$ cat config.mk
export PLATFORM = ihp-sg13g2
export DESIGN_NAME = huff_decoder
export DESIGN_NICKNAME = d
export VERILOG_FILES = /design/src/rtl/huff_pkg.sv /design/src/rtl/huff_code_match.sv /design/src/rtl/huff_decoder.sv
export SDC_FILE = /design/constraint.sdc
export NUM_CORES = 1
export LEC_CHECK = 0
export BUFFER_PORTS_ARGS = -buffer_cell sg13g2_buf_4
export CAP_MARGIN = 20
export CELL_PAD_IN_SITES_DETAIL_PLACEMENT = 1
export CELL_PAD_IN_SITES_GLOBAL_PLACEMENT = 1
export CORE_MARGIN = 20
export CORE_UTILIZATION = 30
export DETAILED_ROUTE_END_ITERATION = 8
export PLACE_DENSITY = 0.53
export SYNTH_ARGS = -nofsm -noshare
export SYNTH_HDL_FRONTEND = slang
export SYNTH_HIERARCHICAL = 1
export SYNTH_SLANG_ARGS = --single-unit
$ cat constraint.sdc
create_clock -name clk -period 4.4 [get_ports clk]
set_input_delay 0.88 -clock clk [delete_from_list [all_inputs] [get_ports clk]]
set_output_delay 0.88 -clock clk [all_outputs]
set_load 0.02 [all_outputs]
$ cat src/rtl/huff_pkg.sv
// Shared constants, table-entry record and FSM state type for the Huffman decoder.
package huff_pkg;

   localparam int MAX_CHAR_LENGTH = 5;
   localparam int MAX_CHARS       = MAX_CHAR_LENGTH;
   localparam int CODE_W          = 2 * 6 + 3;
   localparam int LEN_W           = 4;
   localparam int IDX_W           = $clog2(MAX_CHARS);

   typedef struct packed {
      logic [6:0]        ascii_char;
      logic [CODE_W-1:0] code;
      logic [LEN_W-1:0]  len;
   } code_entry_t;

   typedef enum logic [2:0] {
      ST_IDLE,
      ST_DECODE,
      ST_OUT,
      ST_DONE,
      ST_ERR
   } dec_state_t;

endpackage

$ cat src/rtl/huff_code_match.sv
// Combinational codeword lookup: compares a candidate prefix against every table entry.
module huff_code_match
   import huff_pkg::*;
(
   input  code_entry_t       tbl [MAX_CHARS],
   input  logic [CODE_W-1:0] cand_code,
   input  logic [LEN_W-1:0]  cand_len,
   output logic              hit,
   output logic [6:0]        hit_char
);

   logic [CODE_W-1:0] mask;

   always_comb begin
      mask     = '0;
      hit      = 1'b0;
      hit_char = '0;
      for (int unsigned b = 0; b < CODE_W; b++) begin
         mask[b] = (LEN_W'(b) < cand_len);
      end
      // Ascending scan with a sticky hit makes the lowest index win.
      for (int unsigned i = 0; i < MAX_CHARS; i++) begin
         if (!hit && (tbl[i].len == cand_len) &&
             (((tbl[i].code ^ cand_code) & mask) == '0)) begin
            hit      = 1'b1;
            hit_char = tbl[i].ascii_char;
         end
      end
   end

endmodule

$ cat src/rtl/huff_decoder.sv
// Serial Huffman decoder: loadable code table, one bit per cycle in, one char out per codeword.
// Optional per-handshake character counter enabled by defining HUFF_DEC_CHAR_CNT_EN.
module huff_decoder
   import huff_pkg::*;
(
   input  logic              clk,
   input  logic              rst,
   input  logic              tbl_wr_en,
   input  logic [IDX_W-1:0]  tbl_wr_idx,
   input  logic [6:0]        tbl_wr_char,
   input  logic [CODE_W-1:0] tbl_wr_code,
   input  logic [LEN_W-1:0]  tbl_wr_len,
   input  logic              start,
   input  logic              bit_in,
   input  logic              bit_valid,
   input  logic              bit_last,
   output logic              bit_ready,
   output logic [6:0]        data_out,
   output logic              data_valid,
   input  logic              data_ready,
   output logic              done,
   output logic              err
`ifdef HUFF_DEC_CHAR_CNT_EN
   ,
   output logic [7:0]        char_cnt
`endif
);

   code_entry_t       tbl [MAX_CHARS];
   dec_state_t        state;
   logic [CODE_W-1:0] acc;
   logic [CODE_W-1:0] cand_code;
   logic [LEN_W-1:0]  len;
   logic [LEN_W-1:0]  cand_len;
   logic              last_q;
   logic              hit;
   logic [6:0]        hit_char;
   logic              start_go;

   assign start_go = start && ((state == ST_IDLE) || (state == ST_DONE) || (state == ST_ERR));

   always_comb begin
      cand_code      = acc;
      cand_code[len] = bit_in;
      cand_len       = len + LEN_W'(1);
   end

   huff_code_match u_match (
      .tbl       (tbl),
      .cand_code (cand_code),
      .cand_len  (cand_len),
      .hit       (hit),
      .hit_char  (hit_char)
   );

   always_ff @(posedge clk or posedge rst) begin
      if (rst) begin
         for (int unsigned i = 0; i < MAX_CHARS; i++) begin
            tbl[i] <= '0;
         end
      end else if ((state == ST_IDLE) && tbl_wr_en && (int'(tbl_wr_idx) < MAX_CHARS)) begin
         tbl[tbl_wr_idx] <= '{ascii_char: tbl_wr_char, code: tbl_wr_code, len: tbl_wr_len};
      end
   end

   always_ff @(posedge clk or posedge rst) begin
      if (rst) begin
         state      <= ST_IDLE;
         acc        <= '0;
         len        <= '0;
         last_q     <= 1'b0;
         bit_ready  <= 1'b0;
         data_out   <= '0;
         data_valid <= 1'b0;
         done       <= 1'b0;
         err        <= 1'b0;
      end else if (start_go) begin
         state     <= ST_DECODE;
         acc       <= '0;
         len       <= '0;
         bit_ready <= 1'b1;
         done      <= 1'b0;
         err       <= 1'b0;
      end else begin
         case (state)
            ST_DECODE: begin
               if (bit_valid) begin
                  if (hit) begin
                     data_out   <= hit_char;
                     data_valid <= 1'b1;
                     last_q     <= bit_last;
                     bit_ready  <= 1'b0;
                     state      <= ST_OUT;
                  end else if ((cand_len == LEN_W'(CODE_W)) || bit_last) begin
                     err       <= 1'b1;
                     bit_ready <= 1'b0;
                     state     <= ST_ERR;
                  end else begin
                     acc <= cand_code;
                     len <= cand_len;
                  end
               end
            end
            ST_OUT: begin
               if (data_ready) begin
                  data_valid <= 1'b0;
                  acc        <= '0;
                  len        <= '0;
                  if (last_q) begin
                     done  <= 1'b1;
                     state <= ST_DONE;
                  end else begin
                     bit_ready <= 1'b1;
                     state     <= ST_DECODE;
                  end
               end
            end
            default: ;
         endcase
      end
   end

`ifdef HUFF_DEC_CHAR_CNT_EN
   always_ff @(posedge clk or posedge rst) begin
      if (rst) begin
         char_cnt <= '0;
      end else if (start_go) begin
         char_cnt <= '0;
      end else if (data_valid && data_ready && (char_cnt != 8'hFF)) begin
         char_cnt <= char_cnt + 8'd1;
      end
   end
`endif

endmodule
==> results of run 1 <==
layout make-up:
cell class	count	area, sq um	area share
clock inverters	4	21.8	0.00121
clock buffers	49	1500	0.0837
multi-input cells	544	7010	0.391
repair buffers	123	1240	0.0690
flip-flops and latches	164	8030	0.447
inverters	27	149	0.00828
worst paths after layout:
| check | startpoint | end | slack, ns | cells past startpoint |
|---|---|---|---|---|
| setup / recovery | len[0]$_DFFE_PP0P_ | acc[9]$_DFFE_PP0P_ | 0.74 | 19 |
| max in group asynchronous | rst | tbl[110]$_DFFE_PP0P_ | 2.51 | 6 |
| setup reg to reg | len[0]$_DFFE_PP0P_ | acc[9]$_DFFE_PP0P_ | 0.74 | 19 |
| min in group asynchronous | rst | state[1]$_DFFE_PP0P_ | 0.90 | 2 |
| hold reg to reg | done$_DFFE_PP0P_ | done$_DFFE_PP0P_ | 0.29 | 2 |
| hold / removal | done$_DFFE_PP0P_ | done$_DFFE_PP0P_ | 0.29 | 2 |
metrics by stage:
step	cells	hold slack [ns]	power, mW	util
4_1_cts	911	0.288	6.98	0.341
5_1_grt	911	0.305	7.31	0.341
6_report	911	0.286	6.93	0.341
2_1_floorplan	794	0.277	4.90	-
3_5_place_dp	858	0.280	5.37	0.312
3_3_place_gp	858	0.277	5.36	0.312
cells by family after synthesis:
kind of cell | synth area share
buffers and inverters | 0.0738
AND/OR/NAND/NOR | 0.116
multiplexers | 0.172
AO/OA/AOI/OAI | 0.0613
XOR/XNOR | 0.0822
flip-flops | 0.494
cells in the final DEF, fill, tap and decap left out, drive strengths merged:
master    n
or3       2
nand4    17
buf     172
and2      6
nand2b   17
xor2     62
a22oi     7
or4       1
xnor2    30
a221oi    4
or2      15
o21ai    60
nor2     28
dfrbpq  164
nand3    50
and4      3
nor3     12
and3      7
a21oi    16
nand3b    2
mux2    153
nor4      4
nor2b     5
nand2    30
a21o     13
inv      31
layer usage:
metal,GRT usage,share of wire,up-vias
Metal5,0,0,-
Metal4,0.000466,0.0084,0
Metal3,0.108,0.47,34
Metal2,0.149,0.52,2844
Metal1,-,-,3116
power by group through the flow:
stage | registers [mW] | clock network [mW] | logic (mW)
after floorplan | 3.12 | 0 | 1.78
after global routing | 3.24 | 1.68 | 2.39
after CTS | 3.19 | 1.61 | 2.18
after global placement | 3.21 | 0 | 2.15
after detailed placement | 3.20 | 0 | 2.17
final | 3.18 | 1.59 | 2.16
sequential cells by signal, summed over array words and instances (netlist names):
register	cells
state	3
data_valid	1
done	1
data_out	7
acc	15
bit_ready	1
len	4
last_q	1
tbl	130
err	1
tightest hold or removal path, stage by stage, from the launching register on:
cell	delay, ns
dfrbpq_1	0.17
a21oi_1	0.04
nor2_1	0.03
==> results_dict.tcl, run 1 <==
set metrics [dict create \
    outcome "complete, but fails checks" \
    violations "max-fanout violations" \
    cts_buffers 49 \
    wire_per_inst_um 38.1 \
    dpl-instance-area_sq_um 16400 \
    rows 60 \
    io_pins 48 \
    drt-metal2-wl_um 18000 \
    path_cells "buf_1, nand3_1, xnor2_1, buf_1, buf_1, buf_1, o21ai_1, o21ai_1, nor3_2, a22oi_1, nand3b_1, or2_1, or2_1, a21o_1, a22oi_1, buf_1, buf_2, nand3_1, o21ai_1" \
    critical_path_arrival_ns 3.90 \
    drive_above_1_share 0.144 \
    fillers 3513 \
    cts.sinks 164 \
    pre_cts_slack_ns 0.614 \
    ys.flop_type "dfrbpq_1" \
    slowest_stage "a22oi_1" \
    slowest_delay_ns 0.40 \
    synthTopCellsByCount "dfrbpq_1, mux2_1, xor2_1" \
    yosys.area.top_type "dfrbpq_1" \
    nets 946 \
    p_sw_mw 1.98 \
    p_seq_frac 0.459 \
    internal_power_mw 4.94 \
    syn_avg_cell_area_sq_um 20.5 \
    n_antenna_cell 0 \
    cp-end-kind "flip-flop" \
    rsz0062_at_grt "false" \
    crit_buf_inv 6 \
    slew_headroom 0.780 \
    fin_ws_ns 0.744 \
    initial_core_util 0.308 \
    grt_usage 0.0634 \
    place_congestion 0.471 \
    max-cap-violations 0 \
    tns_ns 0 \
    required_ns 4.64 \
    metal3WireLength_um 16400 \
    min_path_type "reg -> reg" \
    finalSetupViolCount 0 \
    area_growth_pct 10.6 \
    ctsHoldBuffers 0 \
    cts_buffer_depth 3 \
    clkTransAtPathRegs_ns 0.03 \
    hpwl_um 26800 \
    tightest_slew_ns 0.552 \
    drt_iter0_markers 183 \
    cts_root_buffer "buf_8" \
    leakagePower_nw 2220 \
    synth_cell_type_count 42 \
    viasPerCell 6.58 \
    syn_area_sq_um 16200 \
    final_hold_viol_count 0 \
    synth-seq-cells 164 \
    num_tap_cells 0 \
    synth.most_common_cell "dfrbpq_1" \
    htree_levels 5 \
    cp-start-kind "flip-flop" \
    ctsResizeCount 0 \
    die_y_um 273 \
    syn_inst 794 \
    crit_family "compound AO/OA/AOI/OAI gates" \
    worstSetupPathType "reg -> reg" \
    synthesis.nets 831 \
    antenna_found_initial 0 \
    grt_pass1_vias 6829 \
    slew_viol_final 0 \
    vias 5994 \
    fin_area_sq_um 18000 \
    p_clk_frac 0.230 \
    die_area_sq_um 74400 \
    cts_tree "done" \
    share_comb_of_total_power 0.311 \
    io_buffers 47 \
    synth.area.top_cells "dfrbpq_1, mux2_1, xor2_1" \
    grt_max_degree 17 \
    drc 0 \
    fmax_mhz 273 \
    switching_share 0.286 \
    cp_common_cell "buf_1" \
    grt.overflow.total 0 \
    cts_setup_buffers 0 \
    antenna_left 0 \
    clk_latency_ns 0.38 \
    post-route-min-period_ns 3.66 \
    synth.top_cell.area_share 0.494 \
    yosysWarnings 4 \
    drv_fanout 1 \
    dr.pass1.iters 4 \
    core_area_sq_um 52700 \
    skew_ns 0.0107 \
    grt_pass1_wl_um 52500 \
    ir_worst_vdd_mv 2.60 \
    path_max_fanout 8 \
    routed-wl-metal4_um 290 \
    period_share 0.831 \
    drt-total-wl_um 34700 \
    die_w_um 273 \
    power_density_nw_per_um2 386 \
    yosysSeqAreaShare 0.494 \
]
Note: power is estimated with default switching activity, not from simulation.
==> run 2: changes to the inputs <==
- ABC_AREA: unset -> 1
- PLACE_DENSITY: 0.53 -> 0.55
- clock period: 4.4 -> 3.4 ns (I/O delays scaled with it)
==> results_dict.tcl, run 2 <==
set metrics [dict create \
    outcome "complete, but fails checks" \
    violations "max-fanout violations" \
    synth_cell_type_count 30 \
    synth.area.top_cells "dfrbpq_1, nand2_1, o21ai_1" \
    die_y_um 275 \
    tns_ns 0 \
    synthesis.nets 1138 \
    synthTopCellsByCount "nand2_1, dfrbpq_1, o21ai_1" \
    ctsResizeCount 0 \
    rr_startpoint "len[2]$_DFFE_PP0P_" \
    rrSetupSlack_ns 0.46 \
    max_flop_register "tbl" \
    largest_reg_flops 130 \
    min_path_type "reg -> reg" \
    tightest_slew_ns 0.438 \
    grt_pass1_vias 8119 \
    ir_worst_vdd_mv 6.44 \
    synth.most_common_cell "nand2_1" \
    dr.pass1.iters 4 \
    reg2reg_depth 22 \
    placed_cells 1174 \
    fmax_mhz 340 \
    antenna_left 0 \
    path_cells "nor2b_1, nand2_1, and2_1, inv_1, buf_2, nand2_1, nor2_2, nand2_1, inv_1, nor2_1, nand2_1, nor2_1, nand3_1, nand3_1, nor2b_2, nand2b_1, nand2b_1, nand2b_1, nand3_1, buf_1, buf_1, o21ai_1" \
    hold_ws_ns 0.287 \
    critical_path_arrival_ns 3.18 \
    required_ns 3.64 \
    rsz0062_at_grt "false" \
    cp-end-kind "flip-flop" \
    clkTransAtPathRegs_ns 0.03 \
    cp-start-kind "flip-flop" \
    synth-seq-cells 164 \
    finalSetupViolCount 0 \
    power_density_nw_per_um2 483 \
    cts_buffer_depth 3 \
    die_area_sq_um 75400 \
    cp-startpoint "len[2]$_DFFE_PP0P_" \
    drt_iter0_markers 214 \
    area_growth_pct 12.9 \
    stdcell_count 1227 \
    cts.sinks 164 \
    period_share 0.864 \
    slowest_stage "dfrbpq_1" \
    grt_pass1_wl_um 56800 \
    io_buffers 47 \
    final_util 0.345 \
    wire_per_inst_um 30.1 \
    skew_ns 0.00847 \
    syn_area_sq_um 16500 \
    critPathCapture "acc[7]$_DFFE_PP0P_" \
    slowest_delay_ns 0.26 \
    yosysWarnings 4 \
    antenna_found_initial 0 \
    fin_area_sq_um 18600 \
    drive_above_1_share 0.125 \
    grt.overflow.total 0 \
    drt-total-wl_um 37000 \
    core_area_sq_um 54000 \
    mostFrequentLayoutCell "nand2_1" \
    n_antenna_cell 0 \
    hpwl_um 28600 \
    cts_root_buffer "buf_8" \
    r2r-end "acc[7]$_DFFE_PP0P_" \
    ys.flop_type "dfrbpq_1" \
    ctsHoldBuffers 0 \
    grt_max_degree 17 \
    drv_fanout 1 \
    rows 61 \
    drc 0 \
    final_cell_mix "nand2_1, dfrbpq_1, o21ai_1" \
    min_path_cells 2 \
    cts_tree "done" \
    num_tap_cells 0 \
    syn_avg_cell_area_sq_um 15.0 \
    grt_usage 0.0656 \
    leakagePower_nw 2210 \
    dpl-instance-area_sq_um 17100 \
    die_w_um 275 \
    max-cap-violations 0 \
    cp_common_cell "nand2_1" \
    post-route-min-period_ns 2.94 \
    htree_levels 5 \
    syn_inst 1101 \
    yosys.area.top_type "dfrbpq_1" \
    synth.top_cell.area_share 0.487 \
    final_hold_viol_count 0 \
    place_congestion 0.496 \
    slew_headroom 0.825 \
    cts_buffers 49 \
    path_max_fanout 8 \
    top_regs "tbl x130, acc x15, data_out x7" \
    worstSetupPathType "reg -> reg" \
    nets 1262 \
    yosysSeqAreaShare 0.487 \
    cts_setup_buffers 0 \
    slew_viol_final 0 \
    initial_core_util 0.306 \
    io_pins 48 \
    vias 7354 \
    viasPerCell 5.99 \
    clk_latency_ns 0.38 \
]
run 2: changes by cell type after synthesis, sizes merged, moves of 8 or more:
cell   previous run  this run
nand3            50        33
or2              15         0
o21ai            60       159
inv              27        80
a21o             13         1
a21oi            16        24
nand2            30       318
mux2            153         8
nand4            17         5
nor2             28        86
nor2b             5        27
run 2: routing by layer:
metal	track usage	wire length, um	up-vias
Metal4	0.00114	452	0
Metal5	0	0	-
Metal2	0.152	18800	3424
Metal3	0.113	17700	59
Metal1	-	-	3871
run 2: how the worst min path moves through the flow:
stage                                 endpoint                 start  slack (ns)
after floorplan           tbl[100]$_DFFE_PP0P_  tbl[100]$_DFFE_PP0P_        0.27
after global placement     tbl[99]$_DFFE_PP0P_   tbl[99]$_DFFE_PP0P_        0.28
after detailed placement  tbl[100]$_DFFE_PP0P_  tbl[100]$_DFFE_PP0P_        0.28
after CTS                 tbl[100]$_DFFE_PP0P_  tbl[100]$_DFFE_PP0P_        0.29
after global routing       tbl[47]$_DFFE_PP0P_   tbl[47]$_DFFE_PP0P_        0.30
final                     tbl[101]$_DFFE_PP0P_  tbl[101]$_DFFE_PP0P_        0.29
run 2: power by group:
| group | total [mW] | internal (mW) | switching, mW |
|---|---|---|---|
| clock network | 2.07 | 1.40 | 0.669 |
| registers | 4.02 | 3.68 | 0.340 |
| logic | 2.90 | 1.11 | 1.79 |
| total | 8.99 | 6.19 | 2.80 |
run 2: worst max-delay path, delay by kind of cell (launching register included):
kind            cells  cell delay (ns)
flops               1             0.26
simple gates       16             1.71
compound gates      1             0.12
buf+inv             5             0.71
run 2: final cells by class:
class                      instances  area (sq um)
inverter                          80           450
clock buffer                      49          1500
sequential                       164          8030
fill                            3854         35400
multi-input combinational        794          7280
timing repair buffer             136          1350
clock inverter                     4          21.8
run 2: cell families (layout without fill, tap and decap cells):
family | Yosys count | in the layout | share of synthesized area
and+or+nand+nor | 498 | 498 | 0.241
AOI/OAI and AO/OA | 190 | 190 | 0.105
DFF | 164 | 164 | 0.487
buffers and inverters | 143 | 269 | 0.0723
xor gates and xnor gates | 98 | 98 | 0.0862
muxes | 8 | 8 | 0.00880
run 2: stage by stage:
| stage | worst slack (ns) | power [mW] |
|---|---|---|
| final | 0.463 | 8.99 |
| after global routing | 0.111 | 9.57 |
| after CTS | 0.424 | 9.08 |
| after detailed placement | 0.386 | 6.98 |
| after global placement | 0.444 | 6.94 |
| after floorplan | 0.811 | 6.18 |
